<file path="src/rtl/trap_ctrl_if.sv">
// ---------------------------------------------------------------------------
// trap_ctrl_if : bus between the control unit / datapath and the trap sequencer.
//
// Signals (direction as seen by trap_ctrl, the slave):
//   exc_check   in   one-cycle strobe; exception flags are valid this cycle
//   exc_opcode  in   invalid-opcode flag
//   exc_ovf     in   ALU overflow flag
//   pc_in       in   current PC (already +4)
//   mem_rdata   in   data-memory read byte
//   mem_addr    out  data-memory address used for the vector read
//   mem_rd      out  data-memory read request
//   pc_next     out  handler address (vector byte, zero-extended)
//   pc_load     out  one-cycle PC write strobe
//   epc         out  exception PC register
//   causa       out  cause register: 0 = opcode, 1 = overflow
//   stall       out  holds the control unit while a trap is in flight
//   trap_state  out  FSM state, for monitoring
// ---------------------------------------------------------------------------
interface trap_ctrl_if #(
  parameter int XLEN = 64
);
  logic            exc_check;
  logic            exc_opcode;
  logic            exc_ovf;
  logic [XLEN-1:0] pc_in;
  logic [7:0]      mem_rdata;
  logic [XLEN-1:0] mem_addr;
  logic            mem_rd;
  logic [XLEN-1:0] pc_next;
  logic            pc_load;
  logic [XLEN-1:0] epc;
  logic            causa;
  logic            stall;
  logic [2:0]      trap_state;

  // Seen from the control unit / datapath side.
  modport master (
    output exc_check, exc_opcode, exc_ovf, pc_in, mem_rdata,
    input  mem_addr, mem_rd, pc_next, pc_load, epc, causa, stall, trap_state
  );

  // Seen from the trap sequencer.
  modport slave (
    input  exc_check, exc_opcode, exc_ovf, pc_in, mem_rdata,
    output mem_addr, mem_rd, pc_next, pc_load, epc, causa, stall, trap_state
  );
endinterface

</file>
<file path="src/rtl/trap_ctrl.sv">
// ---------------------------------------------------------------------------
// trap_ctrl : multicycle exception sequencer.
//
// On an exception reported by the control unit it latches cause and EPC,
// stalls the control unit, reads the handler byte from a fixed vector slot
// in data memory and loads the PC with it (zero-extended).
//
// Ports:
//   clk    in   clock, rising edge
//   reset  in   asynchronous active-low reset
//   bus    slave side of trap_ctrl_if (see that file for the signal list)
//
// Timeline for a trap whose exc_check pulse is in cycle 0:
//   cycle 1            CAPTURE  epc/causa/mem_addr latched at its end
//   cycle 2            READ     mem_rd starts
//   cycles 3..MEM_LAT+1 WAIT    mem_rd held
//   cycle MEM_LAT+2    LOAD     pc_load, pc_next already valid
//   cycle MEM_LAT+3    DONE     last stall cycle
// ---------------------------------------------------------------------------
module trap_ctrl #(
  parameter int XLEN         = 64,
  parameter int MEM_LAT      = 1,    // 1..7
  parameter int VEC_ADDR_OPC = 254,
  parameter int VEC_ADDR_OVF = 255
) (
  input  logic     clk,
  input  logic     reset,
  trap_ctrl_if.slave bus
);

  typedef enum logic [2:0] {
    ST_IDLE    = 3'd0,
    ST_CAPTURE = 3'd1,
    ST_READ    = 3'd2,
    ST_WAIT    = 3'd3,
    ST_LOAD    = 3'd4,
    ST_DONE    = 3'd5,
    ST_RSV6    = 3'd6,
    ST_RSV7    = 3'd7
  } state_e;

  state_e          state_q,   state_d;
  logic [2:0]      cnt_q,     cnt_d;
  logic [XLEN-1:0] epc_q,     epc_d;
  logic            causa_q,   causa_d;
  logic [XLEN-1:0] addr_q,    addr_d;
  logic [XLEN-1:0] pc_next_q, pc_next_d;

  logic [XLEN-1:0] rdata_ext;
  assign rdata_ext = {{(XLEN-8){1'b0}}, bus.mem_rdata};

  always_ff @(posedge clk or negedge reset) begin
    if (!reset) begin
      state_q   <= ST_IDLE;
      cnt_q     <= 3'd0;
      epc_q     <= '0;
      causa_q   <= 1'b0;
      addr_q    <= '0;
      pc_next_q <= '0;
    end else begin
      state_q   <= state_d;
      cnt_q     <= cnt_d;
      epc_q     <= epc_d;
      causa_q   <= causa_d;
      addr_q    <= addr_d;
      pc_next_q <= pc_next_d;
    end
  end

  always_comb begin
    state_d   = state_q;
    cnt_d     = cnt_q;
    epc_d     = epc_q;
    causa_d   = causa_q;
    addr_d    = addr_q;
    pc_next_d = pc_next_q;

    case (state_q)
      ST_IDLE: begin
        // Flags are only meaningful on the exc_check strobe.
        if (bus.exc_check && (bus.exc_opcode || bus.exc_ovf)) begin
          state_d = ST_CAPTURE;
        end
      end

      ST_CAPTURE: begin
        epc_d   = bus.pc_in - XLEN'(4);
        // Opcode wins when both flags are set.
        causa_d = ~bus.exc_opcode;
        addr_d  = bus.exc_opcode ? XLEN'(VEC_ADDR_OPC) : XLEN'(VEC_ADDR_OVF);
        state_d = ST_READ;
      end

      ST_READ: begin
        cnt_d = 3'(MEM_LAT - 1);
        if (MEM_LAT == 1) begin
          // Single-cycle memory: the byte is valid at the end of READ.
          pc_next_d = rdata_ext;
          state_d   = ST_LOAD;
        end else begin
          state_d = ST_WAIT;
        end
      end

      ST_WAIT: begin
        // Counter reaches 0 on the last read cycle; capture the byte then.
        if (cnt_q <= 3'd1) begin
          cnt_d     = 3'd0;
          pc_next_d = rdata_ext;
          state_d   = ST_LOAD;
        end else begin
          cnt_d = cnt_q - 3'd1;
        end
      end

      ST_LOAD: begin
        state_d = ST_DONE;
      end

      ST_DONE: begin
        state_d = ST_IDLE;
      end

      default: begin
        // Encodings 6/7 are never entered normally; recover to IDLE.
        state_d = ST_IDLE;
      end
    endcase
  end

  // Strobes decode directly from state; everything else is a register.
  assign bus.mem_rd     = (state_q == ST_READ) || (state_q == ST_WAIT);
  assign bus.pc_load    = (state_q == ST_LOAD);
  assign bus.stall      = (state_q != ST_IDLE);
  assign bus.trap_state = state_q;
  assign bus.mem_addr   = addr_q;
  assign bus.epc        = epc_q;
  assign bus.causa      = causa_q;
  assign bus.pc_next    = pc_next_q;

endmodule

</file>
<file path="src/flat_wrapper.sv">
// flat-port wrapper written by rule: the top's interface ports become plain ports
module trap_ctrl_flat 
#(
  parameter int XLEN         = 64,
  parameter int MEM_LAT      = 1,           
  parameter int VEC_ADDR_OPC = 254,
  parameter int VEC_ADDR_OVF = 255
)
  (clk, reset, bus_exc_check, bus_exc_opcode, bus_exc_ovf, bus_pc_in, bus_mem_rdata, bus_mem_addr, bus_mem_rd, bus_pc_next, bus_pc_load, bus_epc, bus_causa, bus_stall, bus_trap_state);
  trap_ctrl_if #(.XLEN(XLEN)) bus_i ();
  input  logic clk;
  input  logic reset;
  input wire logic [$bits(bus_i.exc_check)-1:0] bus_exc_check;
  input wire logic [$bits(bus_i.exc_opcode)-1:0] bus_exc_opcode;
  input wire logic [$bits(bus_i.exc_ovf)-1:0] bus_exc_ovf;
  input wire logic [$bits(bus_i.pc_in)-1:0] bus_pc_in;
  input wire logic [$bits(bus_i.mem_rdata)-1:0] bus_mem_rdata;
  output wire logic [$bits(bus_i.mem_addr)-1:0] bus_mem_addr;
  output wire logic [$bits(bus_i.mem_rd)-1:0] bus_mem_rd;
  output wire logic [$bits(bus_i.pc_next)-1:0] bus_pc_next;
  output wire logic [$bits(bus_i.pc_load)-1:0] bus_pc_load;
  output wire logic [$bits(bus_i.epc)-1:0] bus_epc;
  output wire logic [$bits(bus_i.causa)-1:0] bus_causa;
  output wire logic [$bits(bus_i.stall)-1:0] bus_stall;
  output wire logic [$bits(bus_i.trap_state)-1:0] bus_trap_state;
  assign bus_i.exc_check = bus_exc_check;
  assign bus_i.exc_opcode = bus_exc_opcode;
  assign bus_i.exc_ovf = bus_exc_ovf;
  assign bus_i.pc_in = bus_pc_in;
  assign bus_i.mem_rdata = bus_mem_rdata;
  assign bus_mem_addr = bus_i.mem_addr;
  assign bus_mem_rd = bus_i.mem_rd;
  assign bus_pc_next = bus_i.pc_next;
  assign bus_pc_load = bus_i.pc_load;
  assign bus_epc = bus_i.epc;
  assign bus_causa = bus_i.causa;
  assign bus_stall = bus_i.stall;
  assign bus_trap_state = bus_i.trap_state;
  trap_ctrl #(.XLEN(XLEN), .MEM_LAT(MEM_LAT), .VEC_ADDR_OPC(VEC_ADDR_OPC), .VEC_ADDR_OVF(VEC_ADDR_OVF)) u_core (.clk(clk), .reset(reset), .bus(bus_i));
endmodule
</file>
<file path="config.mk">
export PLATFORM = asap7
export DESIGN_NAME = trap_ctrl_flat
export DESIGN_NICKNAME = d
export VERILOG_FILES = /design/src/rtl/trap_ctrl_if.sv /design/src/rtl/trap_ctrl.sv /design/src/flat_wrapper.sv
export SDC_FILE = /design/constraint.sdc
export NUM_CORES = 1
export LEC_CHECK = 0
export BUFFER_PORTS_ARGS = -buffer_cell BUFx2_ASAP7_75t_R
export CAP_MARGIN = 20
export CORE_UTILIZATION = 54
export CORNER = WC
export DETAILED_ROUTE_END_ITERATION = 7
export HOLD_SLACK_MARGIN = 5.0
export PLACE_DENSITY = 0.93
export SLEW_MARGIN = 0
export SYNTH_ARGS = -nofsm -noshare
export SYNTH_HDL_FRONTEND = slang
export SYNTH_SLANG_ARGS = --single-unit
</file>
<file path="constraint.sdc">
# times in ps, capacitances in fF
create_clock -name clk -period 810 [get_ports clk]
set_input_delay 40.5 -clock clk [delete_from_list [all_inputs] [get_ports clk]]
set_output_delay 40.5 -clock clk [all_outputs]
set_load 0.5 [all_outputs]
</file>
== Yosys cells after proc, flatten, opt, wreduce, memory -nomap -nowiden ==
Cells that the tools add are included.

* Reductions and logical operators: 8
* Eq/ne operators: 6
* Muxes and demuxes: 8
* $add $sub $neg: 2
* Bitwise operators: 1
* $lt $le $gt $ge: 1

{| class="wikitable"
|+ Operators by type and width
! operator !! number
|-
| one-hot mux 64 bit (2 select lines) || 1
|-
| 2-to-1 mux 64 bit || 1
|-
| subtractor 64 x 3 -> 64 bit (second input constant) || 1
|-
| one-hot mux 3 bit (5 select lines) || 1
|-
| 2-to-1 mux 3 bit || 3
|-
| == test 3 x 2 -> 1 bit (second input constant) || 2
|-
| one-hot mux 3 bit (2 select lines) || 1
|-
| != test 2 x 1 -> 1 bit (second input constant) || 2
|-
| AND reduction 2 bit || 2
|-
| == test 3 x 1 -> 1 bit (second input constant) || 1
|-
| == test 3 bit (second input constant) || 1
|-
| less-or-equal comparator 3 x 1 -> 1 bit (second input constant) || 1
|-
| zero test 3 bit || 1
|-
| nonzero test 3 bit || 1
|-
| subtractor 3 x 1 -> 3 bit (second input constant) || 1
|-
| logical OR 1 bit || 2
|-
| nonzero test 2 bit || 1
|-
| logical AND 1 bit || 1
|-
| 2-to-1 mux 1 bit || 1
|-
| inverter 1 bit || 1
|}

* Word-level logic and storage cells: 32
* Input port bits: 77
* Bits in registers: 199
* Output and inout bits: 199

== Logic depth before layout (Yosys ltp) ==
Gate-level depths: netlist of the first run.

* Depth in word-level cells: 4
* Gate-level depth with buffers: 7
* Mapped depth without buffers: 5

== Worst setup path after synthesis of the first run ==
No wires, ideal clock.

* Path kind: input to register
* From: in bus_pc_in[35]
* To: reg u_core.epc_q[53], in the netlist u_core.bus.epc[53]
* Data required time: 770.1 ps
* Library setup time: 39.9 ps
* Cell stages on the path: 7
* Path slack: 379.1 ps
* Buffers on the path: 2
* Arrival: 391.0 ps
* Cell sequence: BUFx6f > OR4x1 > OR4x1 > BUFx2 > OR5x1 > AND2x2 > AOI22x1

* Cells in the longest elaborated chain, start to end: 1

{| class="wikitable"
|+ Ends and longest elaborated chain
! element !! RTL line !! text
|-
| start, declared || flat_wrapper.sv:16 || <nowiki>input wire logic [$bits(bus_i.pc_in)-1:0] bus_pc_in;</nowiki>
|-
| subtractor 64 x 3 -> 64 bit || trap_ctrl.sv:87 || <nowiki>epc_d = bus.pc_in - XLEN'(4);</nowiki>
|-
| end signal, assigned || trap_ctrl.sv:63 || <nowiki>epc_q <= epc_d;</nowiki>
|-
| end, declared || trap_ctrl.sv:44 || <nowiki>logic [XLEN-1:0] epc_q, epc_d;</nowiki>
|}

Every way passes these cells.
A chain may end at the register's enable or synchronous reset.

== Worst setup path in the final report of the first run ==
* From: in bus_pc_in[2]
* To: reg u_core.epc_q[50], in the netlist u_core.bus.epc[50]

The elaborated chain is that of the path after synthesis.

==> key figures, run 1 <==
Layout
  – Layout cell share with drive strength beyond 1: 36.3%
  – Area Growth Syn to Fin: 21.3%
  – Multi-input logic area: 36.8 sq um
  – Commonest non-fill, non-tap cell in the layout: BUFx2
  – Most frequent cells in the layout: 221 x BUFx2, 112 x TIELOx1, 89 x INVx1
  – Filler cells: 789
  – Sequential cell area: 30.3 sq um
  – Antenna diode count: 0
  – Layout Nets: 1006
  – Final cell count without fillers: 1023

Power
  – P_int: 0.000308 W
  – Lkg Pwr: 835 nW
  – Switch Pwr: 0.000164 W
  – Power density over the cells: 4750 nW/um^2
  – Flop pwr share: 39.2%
  – Logic pwr share: 49.9%
  – Net Sw Frac: 34.7%
  – VDD IR max: 1630 uV
  – Clock power share: 11.0%

Floorplan
  – Die Ht: 14.3 um
  – Row cnt: 45
  – Core ar.: 150 sq um
  – # IOs: 276
  – Starting Density: 55.0%
  – DIE AREA: 206 sq um
  – Floorplan die width: 14.3 um

Synthesis
  – Adder-Cell Fraction of Synth Area: 0%
  – Synth Instances: 655
  – Post-synth top area share: 36.9%
  – Syn_area_per_cell: 0.126 sq um
  – Post-synthesis register bit count: 80
  – Post-synthesis xor/xnor area fraction: 2.36%
  – Complex-gate fraction of the synthesized area: 20.9%
  – Area contributors post-synth: DFFASRHQNx1 37%, BUFx2 13%, OR4x1 5.5%
  – Post-synthesis simple-gate area fraction: 21.5%
  – Sequential cell area fraction in the yosys report: 36.9%
  – Syn Std Cell Area: 82.3 sq um
  – Ys flop type: DFFASRHQNx1
  – Yosys cell types: 33
  – Synth warn: 1
  – Largest family of logic cells by synthesized area: simple AND/OR/NAND/NOR gates
  – Async S/R FF share, synth: 100%
  – Cell taking the most area after synthesis: DFFASRHQNx1

Worst setup path
  – Crit end category: flop
  – CP max FO: 14
  – Data arrival, critical path: 589 ps
  – Worst path most repeated cell: BUFx2
  – FF-to-FF End: u_core.bus.epc[20]$_DFFE_PN0P_
  – Worst path slowest cell: OR3x1
  – Critical-path cell list: BUFx2 > BUFx2 > OR5x1 > OR4x1 > OR3x1 > BUFx2 > OA31x2 > AOI22x1
  – Critical path's largest stage delay: 130 ps
  – Setup crit start kind: primary input
  – R2R cell count: 5
  – Crit path to: u_core.bus.epc[50]$_DFFE_PN0P_
  – R2R Path Start: u_core.bus.trap_state[2]$_DFFE_PN0P_
  – CP Class: in -> reg
  – Critical Path Source: bus_pc_in[2]
  – WP data required: 865 ps
  – Flop2flop setup slack: 327 ps

CTS
  – Clock Root Buffer: BUFx4
  – Clock Latency Late Sink: 93 ps
  – H-tree level count: 3
  – Total CTS buffers: 9
  – Sink Count: 80
  – Longest Clk Path Bufs: 2
  – Setup bufs post-CTS: 0
  – # hold bufs at CTS: 51
  – Clk slew on worst S/H paths: 33 ps
  – Post-CTS sizing: 0
  – TritonCTS clock tree: built

Drt
  – Final ANT Viol Nets: 0
  – Routed WL per cell: 1.93 um
  – Initial DRC count: 172
  – Vias: 6688
  – Vias per cell: 6.54
  – Final wirelength: 1970 um
  – Drt first pass iters: 4
  – M3 wire len: 923 um
  – DR WL M4: 265 um
  – DRC: 0
  – M2 WL: 652 um

Placement
  – Routability cong.: 0.592
  – I/O Buffers: 163
  – HPWL after DPL: 1500 um
  – Placed insts: 954

Timing
  – Fmax: 1870 MHz
  – Final setup violating endpoints: 0
  – RSZ-0062 raised after global routing: no
  – Setup tns final: 0 ps
  – Worst-margin pin slew: 266 ps
  – Post-route minimum period: 534 ps
  – Fin. max-slew vios: 0
  – Final Hold Vio Count: 0
  – Max-Slew Margin vs Limit: 16.9%
  – Final Cycle Share: 66.0%
  – Clk_skew: 6.95 ps

GRT
  – Grt ovf: 0
  – Largest net degree at the start of global routing: 75
  – GRT Total Usage: 11.6%
  – First-pass GRT wire length: 3120 um
  – Vias in the first global route: 6262

Worst hold path
  – Hold Crit Class: in -> reg

Job
  – Max Cap Viol: 0

Run status
  – Status: complete, no violations
-- cell families after synthesis --
| logic type | Yosys count |
|---|---|
| buffers and inverters | 238 |
| AND/OR/NAND/NOR | 185 |
| AO/OA/AOI/OAI | 138 |
| flip-flops | 80 |
| XOR/XNOR | 12 |
| other | 2 |
-- per-stage QoR --
stage                     utilization (%)  worst slack, ps  hold slack [ps]  cell area (sq um)  total power [W]
final                                66.7              276             9.49               99.8         0.000474
after global routing                 66.7              274             5.46               99.8         0.000494
after CTS                            66.6              283             6.00               99.6         0.000474
after detailed placement             63.1              206             77.1               94.4         0.000419
after global placement               63.1              215             76.8               94.4         0.000416
after floorplan                         -              379             12.3               90.6         0.000353
-- synthesized netlist by cell type (7+ instances only) --
cell,n
AOI22x1,14
OA31x2,11
OR4x1,44
AND2x2,10
AOI21x1,10
OA21x2,40
NAND2x1,36
AND3x1,10
OR5x1,12
INVx1,89
BUFx2,144
AO221x1,7
AO21x1,21
OR2x2,15
OAI21x1,17
DFFASRHQNx1,80
XNOR2x2,9
NOR2x1,18
OR3x1,33
OA22x2,10
-- worst min path at each step --
stage	start	endpoint	slack, ps	cells past startpoint
after floorplan	reset	u_core.bus.epc[0]$_DFFE_PN0P_	12	0
after global placement	bus_mem_rdata[5]	u_core.bus.pc_next[5]$_DFFE_PN0P_	77	2
after detailed placement	bus_mem_rdata[5]	u_core.bus.pc_next[5]$_DFFE_PN0P_	77	2
after CTS	bus_pc_in[15]	u_core.bus.epc[15]$_DFFE_PN0P_	6	4
after global routing	bus_pc_in[15]	u_core.bus.epc[15]$_DFFE_PN0P_	5	4
final	bus_pc_in[15]	u_core.bus.epc[15]$_DFFE_PN0P_	9	4
-- power groups by stage --
stage / Sequential, W / Combinational, W / Clock, W
global route: 0.000188 / 0.000250 / 0.0000557
finish: 0.000185 / 0.000236 / 0.0000519
floorplan: 0.000183 / 0.000170 / 0
detailed placement: 0.000188 / 0.000231 / 0
global placement: 0.000187 / 0.000229 / 0
CTS: 0.000185 / 0.000236 / 0.0000526
-- critical path, delay by kind of cell --
| kind | cells | cell delay (ps) |
|---|---|---|
| compound gates | 2 | 68 |
| buf+inv | 3 | 142 |
| simple gates | 3 | 332 |
-- sequential cells by signal (all words and copies together), names as in the netlist --
register,flops
u_core.bus.epc,64
u_core.bus.pc_next,8
u_core.bus.trap_state,3
u_core.cnt_q,3
u_core.bus.mem_addr,2
-- per-layer routing --
layer / up-vias / part of all wire [%] / global-route usage [%]
M7: - / 0 / 0
M4: 178 / 13 / 4.49
M6: 0 / 0 / 0
M1: 2453 / - / -
M3: 650 / 47 / 22.7
M5: 0 / 6.6 / 5.14
M2: 3407 / 33 / 24.9
-- area by class of cell --
cell class | count | share of cell area [%]
clock buffer | 12 | 1.24
clock inverter | 3 | 0.219
inverter | 89 | 3.90
multi-input combinational | 335 | 36.9
sequential | 80 | 30.4
tap | 90 | 2.63
tie | 192 | 8.42
timing repair buffer | 222 | 16.3
(Power assumes the default switching activity.)
==> run 2: changes to the inputs <==
--- a/config.mk
+++ b/config.mk
@@ -7,11 +7,11 @@
 export LEC_CHECK = 0
 export BUFFER_PORTS_ARGS = -buffer_cell BUFx2_ASAP7_75t_R
 export CAP_MARGIN = 20
-export CORE_UTILIZATION = 54
+export CORE_UTILIZATION = 45
 export CORNER = WC
 export DETAILED_ROUTE_END_ITERATION = 7
 export HOLD_SLACK_MARGIN = 5.0
-export PLACE_DENSITY = 0.93
+export PLACE_DENSITY = 0.84
 export SLEW_MARGIN = 0
 export SYNTH_ARGS = -nofsm -noshare
 export SYNTH_HDL_FRONTEND = slang
==> constraint.sdc (replaced) <==
# times in ps, capacitances in fF
create_clock -name clk -period 480 [get_ports clk]
set_input_delay 24 -clock clk [delete_from_list [all_inputs] [get_ports clk]]
set_output_delay 24 -clock clk [all_outputs]
set_load 0.5 [all_outputs]
==> run 2 against run 1 <==
Wire length grew 9.5%. Via count grew 6.7%. First-iteration DRC count grew 21%. Count of clock-buffer cells in the layout shrank 2. Final area grew 6.8%. Sequential power grew 68%. Global-route usage shrank 0.81 points. Critical path type is now reg -> reg. Critical endpoint is now u_core.bus.epc[60]$_DFFE_PN0P_.
==> key figures, run 2 (synthesis results as in run 1) <==
Layout
  – Commonest non-fill, non-tap cell in the layout: BUFx2
  – Largest register FFs: 64 (unchanged)
  – Antenna diode count: 0 (unchanged)
  – Post-route cell area: 107 sq um (+6.8%)
  – Layout cell share with drive strength beyond 1: 41.6% (+5.3 points)
  – Most frequent cells in the layout: 295 x BUFx2, 112 x TIELOx1, 89 x INVx1
  – Area Growth Syn to Fin: 29.6%
  – Layout Nets: 1089 (+8.3%)

Timing
  – Final Cycle Share: 90.9%
  – Clk_skew: 7.30 ps (+0.355 ps)
  – RSZ-0062 raised after global routing: no
  – Final setup violating endpoints: 0 (unchanged)
  – Final Hold Vio Count: 0 (unchanged)
  – Post-route minimum period: 436 ps
  – Worst-margin pin slew: 148 ps (-118 ps)
  – Fin. max-slew vios: 0 (unchanged)
  – Fmax: 2290 MHz
  – Max-Slew Margin vs Limit: 53.8% (+37 points)

Floorplan
  – Die Ht: 15.5 um (+8.2%)
  – # IOs: 276 (unchanged)
  – DIE AREA: 241 sq um (+17%)
  – Row cnt: 49 (+8.9%)
  – Starting Density: 46.2% (-8.7 points)
  – Core ar.: 178 sq um (+19%)
  – Floorplan die width: 15.5 um (+8.2%)

Worst hold path
  – WHS Path Cells: 5 (+1)
  – Worst hold start: bus_pc_in[55]
  – Hold Crit Class: in -> reg
  – Hold-critical path endpoint: u_core.bus.epc[55]$_DFFE_PN0P_

Worst setup path
  – CP Class: reg -> reg
  – FF-to-FF End: u_core.bus.epc[60]$_DFFE_PN0P_
  – CP max FO: 38 (+24)
  – R2R Path Start: u_core.bus.trap_state[0]$_DFFE_PN0P_
  – R2R cell count: 7 (+2)
  – Flop2flop setup slack: 44 ps (-283 ps)
  – Crit end category: flop
  – WP data required: 550 ps (-315 ps)
  – Setup crit start kind: flop
  – Data arrival, critical path: 506 ps (-83 ps)

GRT
  – Vias in the first global route: 6720 (+7.3%)
  – Largest net degree at the start of global routing: 61 (-19%)
  – GRT Total Usage: 10.8% (-0.81 points)
  – First-pass GRT wire length: 3370 um (+8.0%)
  – Grt ovf: 0 (unchanged)

Power
  – Total power draw: 0.000839 W (+77%)
  – VDD IR max: 3540 uV (+120%)
  – Lkg Pwr: 940 nW (+13%)
  – Power density over the cells: 7870 nW/um^2 (+66%)

CTS
  – Clk slew on worst S/H paths: 42 ps (+8 ps)
  – H-tree level count: 3 (unchanged)
  – Total CTS buffers: 9 (unchanged)
  – Sink Count: 80 (unchanged)
  – Longest Clk Path Bufs: 2 (unchanged)
  – TritonCTS clock tree: built
  – Clock Latency Late Sink: 97 ps (+4 ps)
  – Setup bufs post-CTS: 0 (unchanged)
  – Clock Root Buffer: BUFx4

Drt
  – Initial DRC count: 208 (+21%)
  – Final ANT Viol Nets: 0 (unchanged)
  – Routed WL per cell: 1.94 um (+0.45%)
  – DRC: 0 (unchanged)
  – Vias per cell: 6.40 (-2.1%)
  – Drt first pass iters: 4 (unchanged)
  – Vias: 7138 (+6.7%)
  – Final wirelength: 2160 um (+9.5%)

Job
  – Max Cap Viol: 0 (unchanged)

Placement
  – I/O Buffers: 163 (unchanged)
  – Routability cong.: 0.574 (-3.1%)
  – Placed Area: 97.1 sq um (+2.8%)
  – HPWL after DPL: 1620 um (+8.4%)

Run status
  – Status: complete, no violations
run 2: worst max-delay path by stage:
stage                                               startpoint                                   end  slack [ps]  cells after the start
after floorplan           u_core.bus.trap_state[2]$_DFFE_PN0P_  u_core.bus.trap_state[1]$_DFFE_PN0P_          59                      7
after global routing      u_core.bus.trap_state[0]$_DFFE_PN0P_        u_core.bus.epc[60]$_DFFE_PN0P_          28                      7
after CTS                 u_core.bus.trap_state[0]$_DFFE_PN0P_        u_core.bus.epc[60]$_DFFE_PN0P_          43                      7
after global placement                           bus_pc_in[11]        u_core.bus.epc[32]$_DFFE_PN0P_           6                      7
after detailed placement                         bus_pc_in[11]        u_core.bus.epc[32]$_DFFE_PN0P_        -0.5                      7
final                     u_core.bus.trap_state[0]$_DFFE_PN0P_        u_core.bus.epc[60]$_DFFE_PN0P_          44                      7
run 2: area by class of cell:
class                           count  area, sq um
Fill cell                         947         71.3
Multi-Input combinational cell    335         36.8
Sequential cell                    80         30.3
Timing Repair Buffer              305         22.7
Tie cell                          192         8.40
Inverter                           89         3.89
Tap cell                           98         2.86
Clock buffer                       10         1.12
Clock inverter                      6        0.510
run 2: through the flow:
stage | hold slack [ps] | cells | util (%) | setup TNS (ps) | setup WS [ps]
after floorplan | -4.25 | 845 | - | 0 | 58.9
after global placement | 60.3 | 992 | 54.6 | 0 | 6.48
after detailed placement | 60.6 | 992 | 54.6 | -0.520 | -0.520
after CTS | 5.94 | 1113 | 59.8 | 0 | 43.1
after global routing | 6.70 | 1115 | 59.9 | 0 | 28.2
final | 9.90 | 1115 | 59.9 | 0 | 43.7
run 2: worst max-delay path: stages (launching register included):
cell and delay [ps]:
DFFASRHQNx1 126, INVx1 36, AND3x1 52, BUFx6f 56
AND2x2 50, OAI21x1 19, NAND3x1 27, BUFx2 31
run 2: timing repair:
item | 4_1_cts | 5_1_grt
endpoints found under the setup margin | 0 | 0
hold buffers | 105 | 2
hold endpoints to repair | 121 | 2
run 2: power breakdown:
part	switching, W	internal (W)	leakage [nW]
clock	0.0000597	0.0000383	27.2
combinational	0.000193	0.000236	708
sequential	0.0000435	0.000267	206
run 2: metal layers:
layer  track usage, %  wire [um]
M2               24.0        737
M3               20.8        998
M4               3.69        271
M5               4.77        150
M6                  0          0
M7                  0          0
==> run 3: changes to the inputs <==
==> constraint.sdc (replaced) <==
# times in ps, capacitances in fF
create_clock -name clk -period 352 [get_ports clk]
set_input_delay 17.6 -clock clk [delete_from_list [all_inputs] [get_ports clk]]
set_output_delay 17.6 -clock clk [all_outputs]
set_load 0.5 [all_outputs]
==> run 3 against run 2 <==
The run now ends with setup timing unresolved. Die area did not move. Hold slack got worse by 0.094 ps. Wire length rose by 4.2%. Total power rose by 42%. Critical endpoint is now u_core.bus.epc[28]$_DFFE_PN0P_. Sequential share of layout area fell by 1.9 points. Sequential power rose by 36%. Combinational power rose by 46%. Maximum frequency rose by 23%. Clock power rose by 44%.
==> key figures, run 3 (synthesis results as in run 1) <==
Floorplan
  – Floorplan die width: 15.5 um (unchanged)
  – Starting Density: 46.2% (unchanged)
  – Row cnt: 49 (unchanged)
  – DIE AREA: 241 sq um (unchanged)
  – Die Ht: 15.5 um (unchanged)
  – Core ar.: 178 sq um (unchanged)
  – # IOs: 276 (unchanged)

Worst hold path
  – WHS Path Cells: 4 (-1)
  – Hold Crit Class: in -> reg
  – Hold-critical path endpoint: u_core.bus.epc[26]$_DFFE_PN0P_
  – Worst hold start: bus_pc_in[26]

Placement
  – I/O Buffers: 163 (unchanged)
  – DP Worst Slack: -96.9 ps (-96.4 ps)
  – HPWL after DPL: 1780 um (+9.6%)
  – Routability cong.: 0.613 (+6.9%)

Timing
  – Final Cycle Share: 101% (+9.8 points)
  – Final Hold Vio Count: 0 (unchanged)
  – RSZ-0062 raised after global routing: yes
  – Post-route minimum period: 355 ps (-81.8 ps)
  – Fin. max-slew vios: 0 (unchanged)
  – Final setup violating endpoints: 7 (+7)
  – Fmax: 2820 MHz (+23%)
  – Worst-margin pin slew: 110 ps (-37.4 ps)
  – Max-Slew Margin vs Limit: 65.5% (+12 points)
  – Worst setup margin: -2.53 ps (-46.2 ps)
  – Clk_skew: 6.00 ps (-1.30 ps)

Drt
  – Initial DRC count: 160 (-23%)
  – Final ANT Viol Nets: 0 (unchanged)
  – DRC: 0 (unchanged)
  – Routed WL per cell: 1.88 um (-3.1%)
  – Final wirelength: 2250 um (+4.2%)
  – Drt first pass iters: 4 (unchanged)
  – Vias: 7376 (+3.3%)
  – Vias per cell: 6.15 (-3.9%)

Worst setup path
  – WP data required: 420 ps (-130 ps)
  – Crit end category: flop
  – CP max FO: 12 (-68%)
  – Flop2flop setup slack: -3 ps (-46 ps)
  – Data arrival, critical path: 423 ps (-84 ps)
  – R2R cell count: 6 (-1)
  – FF-to-FF End: u_core.bus.epc[28]$_DFFE_PN0P_
  – CP Class: reg -> reg
  – R2R Path Start: u_core.bus.trap_state[2]$_DFFE_PN0P_
  – Setup crit start kind: flop

Layout
  – Layout cell share with drive strength beyond 1: 46.3% (+4.7 points)
  – Area Growth Syn to Fin: 39.1%
  – Layout Nets: 1173 (+7.7%)
  – Largest register FFs: 64 (unchanged)
  – Most frequent cells in the layout: 351 x BUFx2, 112 x TIELOx1, 88 x INVx1
  – Antenna diode count: 0 (unchanged)
  – Commonest non-fill, non-tap cell in the layout: BUFx2

Power
  – Total power draw: 0.00119 W (+42%)
  – Flop pwr share: 35.5% (-1.6 points)
  – Power density over the cells: 10400 nW/um^2 (+33%)
  – Switch Pwr: 0.000411 W (+38%)
  – Lkg Pwr: 1100 nW (+18%)
  – Clock power share: 11.8% (about the same)
  – Logic pwr share: 52.7% (+1.5 points)
  – P_int: 0.000782 W (+45%)
  – Net Sw Frac: 34.4% (-0.97 points)
  – VDD IR max: 2680 uV (-24%)

CTS
  – H-tree level count: 3 (unchanged)
  – Clock Latency Late Sink: 94 ps (-2 ps)
  – Clk slew on worst S/H paths: 38 ps (-4 ps)
  – TritonCTS clock tree: built
  – Sink Count: 80 (unchanged)
  – Longest Clk Path Bufs: 2 (unchanged)
  – Total CTS buffers: 9 (unchanged)
  – Clock Root Buffer: BUFx4

GRT
  – Vias in the first global route: 7021 (+4.5%)
  – First-pass GRT wire length: 3460 um (+2.7%)
  – GRT Total Usage: 11.2% (+0.33 points)
  – Largest net degree at the start of global routing: 38 (-38%)
  – Grt ovf: 0 (unchanged)

Job
  – Max Cap Viol: 0 (unchanged)

Run status
  – Violated checks: setup timing
  – Status: finished, violations left
run 3: changes by cell type in the layout (fill, tap and decap cells not counted), sizes merged:
cell	before	now
BUF	315	401
INV	95	93
run 3: what timing repair did:
item                       CTS  global route
hold endpoints to repair    76             4
setup buffers                2             0
pin swaps                    0             0
setup endpoints to repair   17            44
hold buffers                80             4
run 3: worst max-delay path by stage:
stage | from | slack (ps) | depth (start not counted) | to
3_5_place_dp | bus_pc_in[3] | -97 | 7 | u_core.bus.epc[47]$_DFFE_PN0P_
5_1_grt | u_core.bus.trap_state[2]$_DFFE_PN0P_ | -12 | 6 | u_core.bus.epc[28]$_DFFE_PN0P_
2_1_floorplan | bus_pc_in[3] | -47 | 6 | u_core.bus.epc[63]$_DFFE_PN0P_
3_3_place_gp | bus_pc_in[3] | -90 | 7 | u_core.bus.epc[47]$_DFFE_PN0P_
6_report | u_core.bus.trap_state[2]$_DFFE_PN0P_ | -3 | 6 | u_core.bus.epc[28]$_DFFE_PN0P_
4_1_cts | u_core.bus.trap_state[2]$_DFFE_PN0P_ | -2 | 6 | u_core.bus.epc[31]$_DFFE_PN0P_
run 3: critical path, stage by stage (launching register included):
cell,delay (ps)
DFFASRHQNx1,105
INVx1,25
OR3x1,49
BUFx6f,40
BUFx3,47
NAND2x1,20
OA21x2,36
run 3: area by class of cell:
class	instances	area (sq um)
clock inverters	4	0.306
flip-flops and latches	80	30.3
repair buffers	389	30.3
tie cells	192	8.40
inverters	89	3.91
fillers	953	63.5
multi-input cells	335	36.9
well taps	98	2.86
clock buffers	12	1.47
run 3: per-stage QoR:
step                instances  area [sq um]  util, %  hold WS, ps  setup TNS [ps]
global placement         1097           106     59.5         52.3           -3283
CTS                      1195           114     64.0         5.64           -5.48
finish                   1199           114     64.3         9.81           -12.5
floorplan                 845          91.4        -        -10.6            -791
global route             1199           114     64.3         5.53            -273
detailed placement       1097           106     59.5         52.7           -3529
run 3: routing by layer:
layer | up-vias | wire length, um | global-route usage, %
M2 | 3777 | 748 | 24.0
M3 | 635 | 1080 | 22.3
M6 | 0 | 0 | 0
M4 | 177 | 258 | 3.44
M7 | - | 0 | 0
M1 | 2787 | - | -
M5 | 0 | 164 | 5.01
run 3: power by group through the flow:
| stage | registers [W] | logic [W] | clock network [W] |
|---|---|---|---|
| 2_1_floorplan | 0.000422 | 0.000402 | 0 |
| 3_3_place_gp | 0.000429 | 0.000587 | 0 |
| 3_5_place_dp | 0.000430 | 0.000596 | 0 |
| 4_1_cts | 0.000424 | 0.000622 | 0.000143 |
| 5_1_grt | 0.000430 | 0.000663 | 0.000151 |
| 6_report | 0.000424 | 0.000629 | 0.000141 |
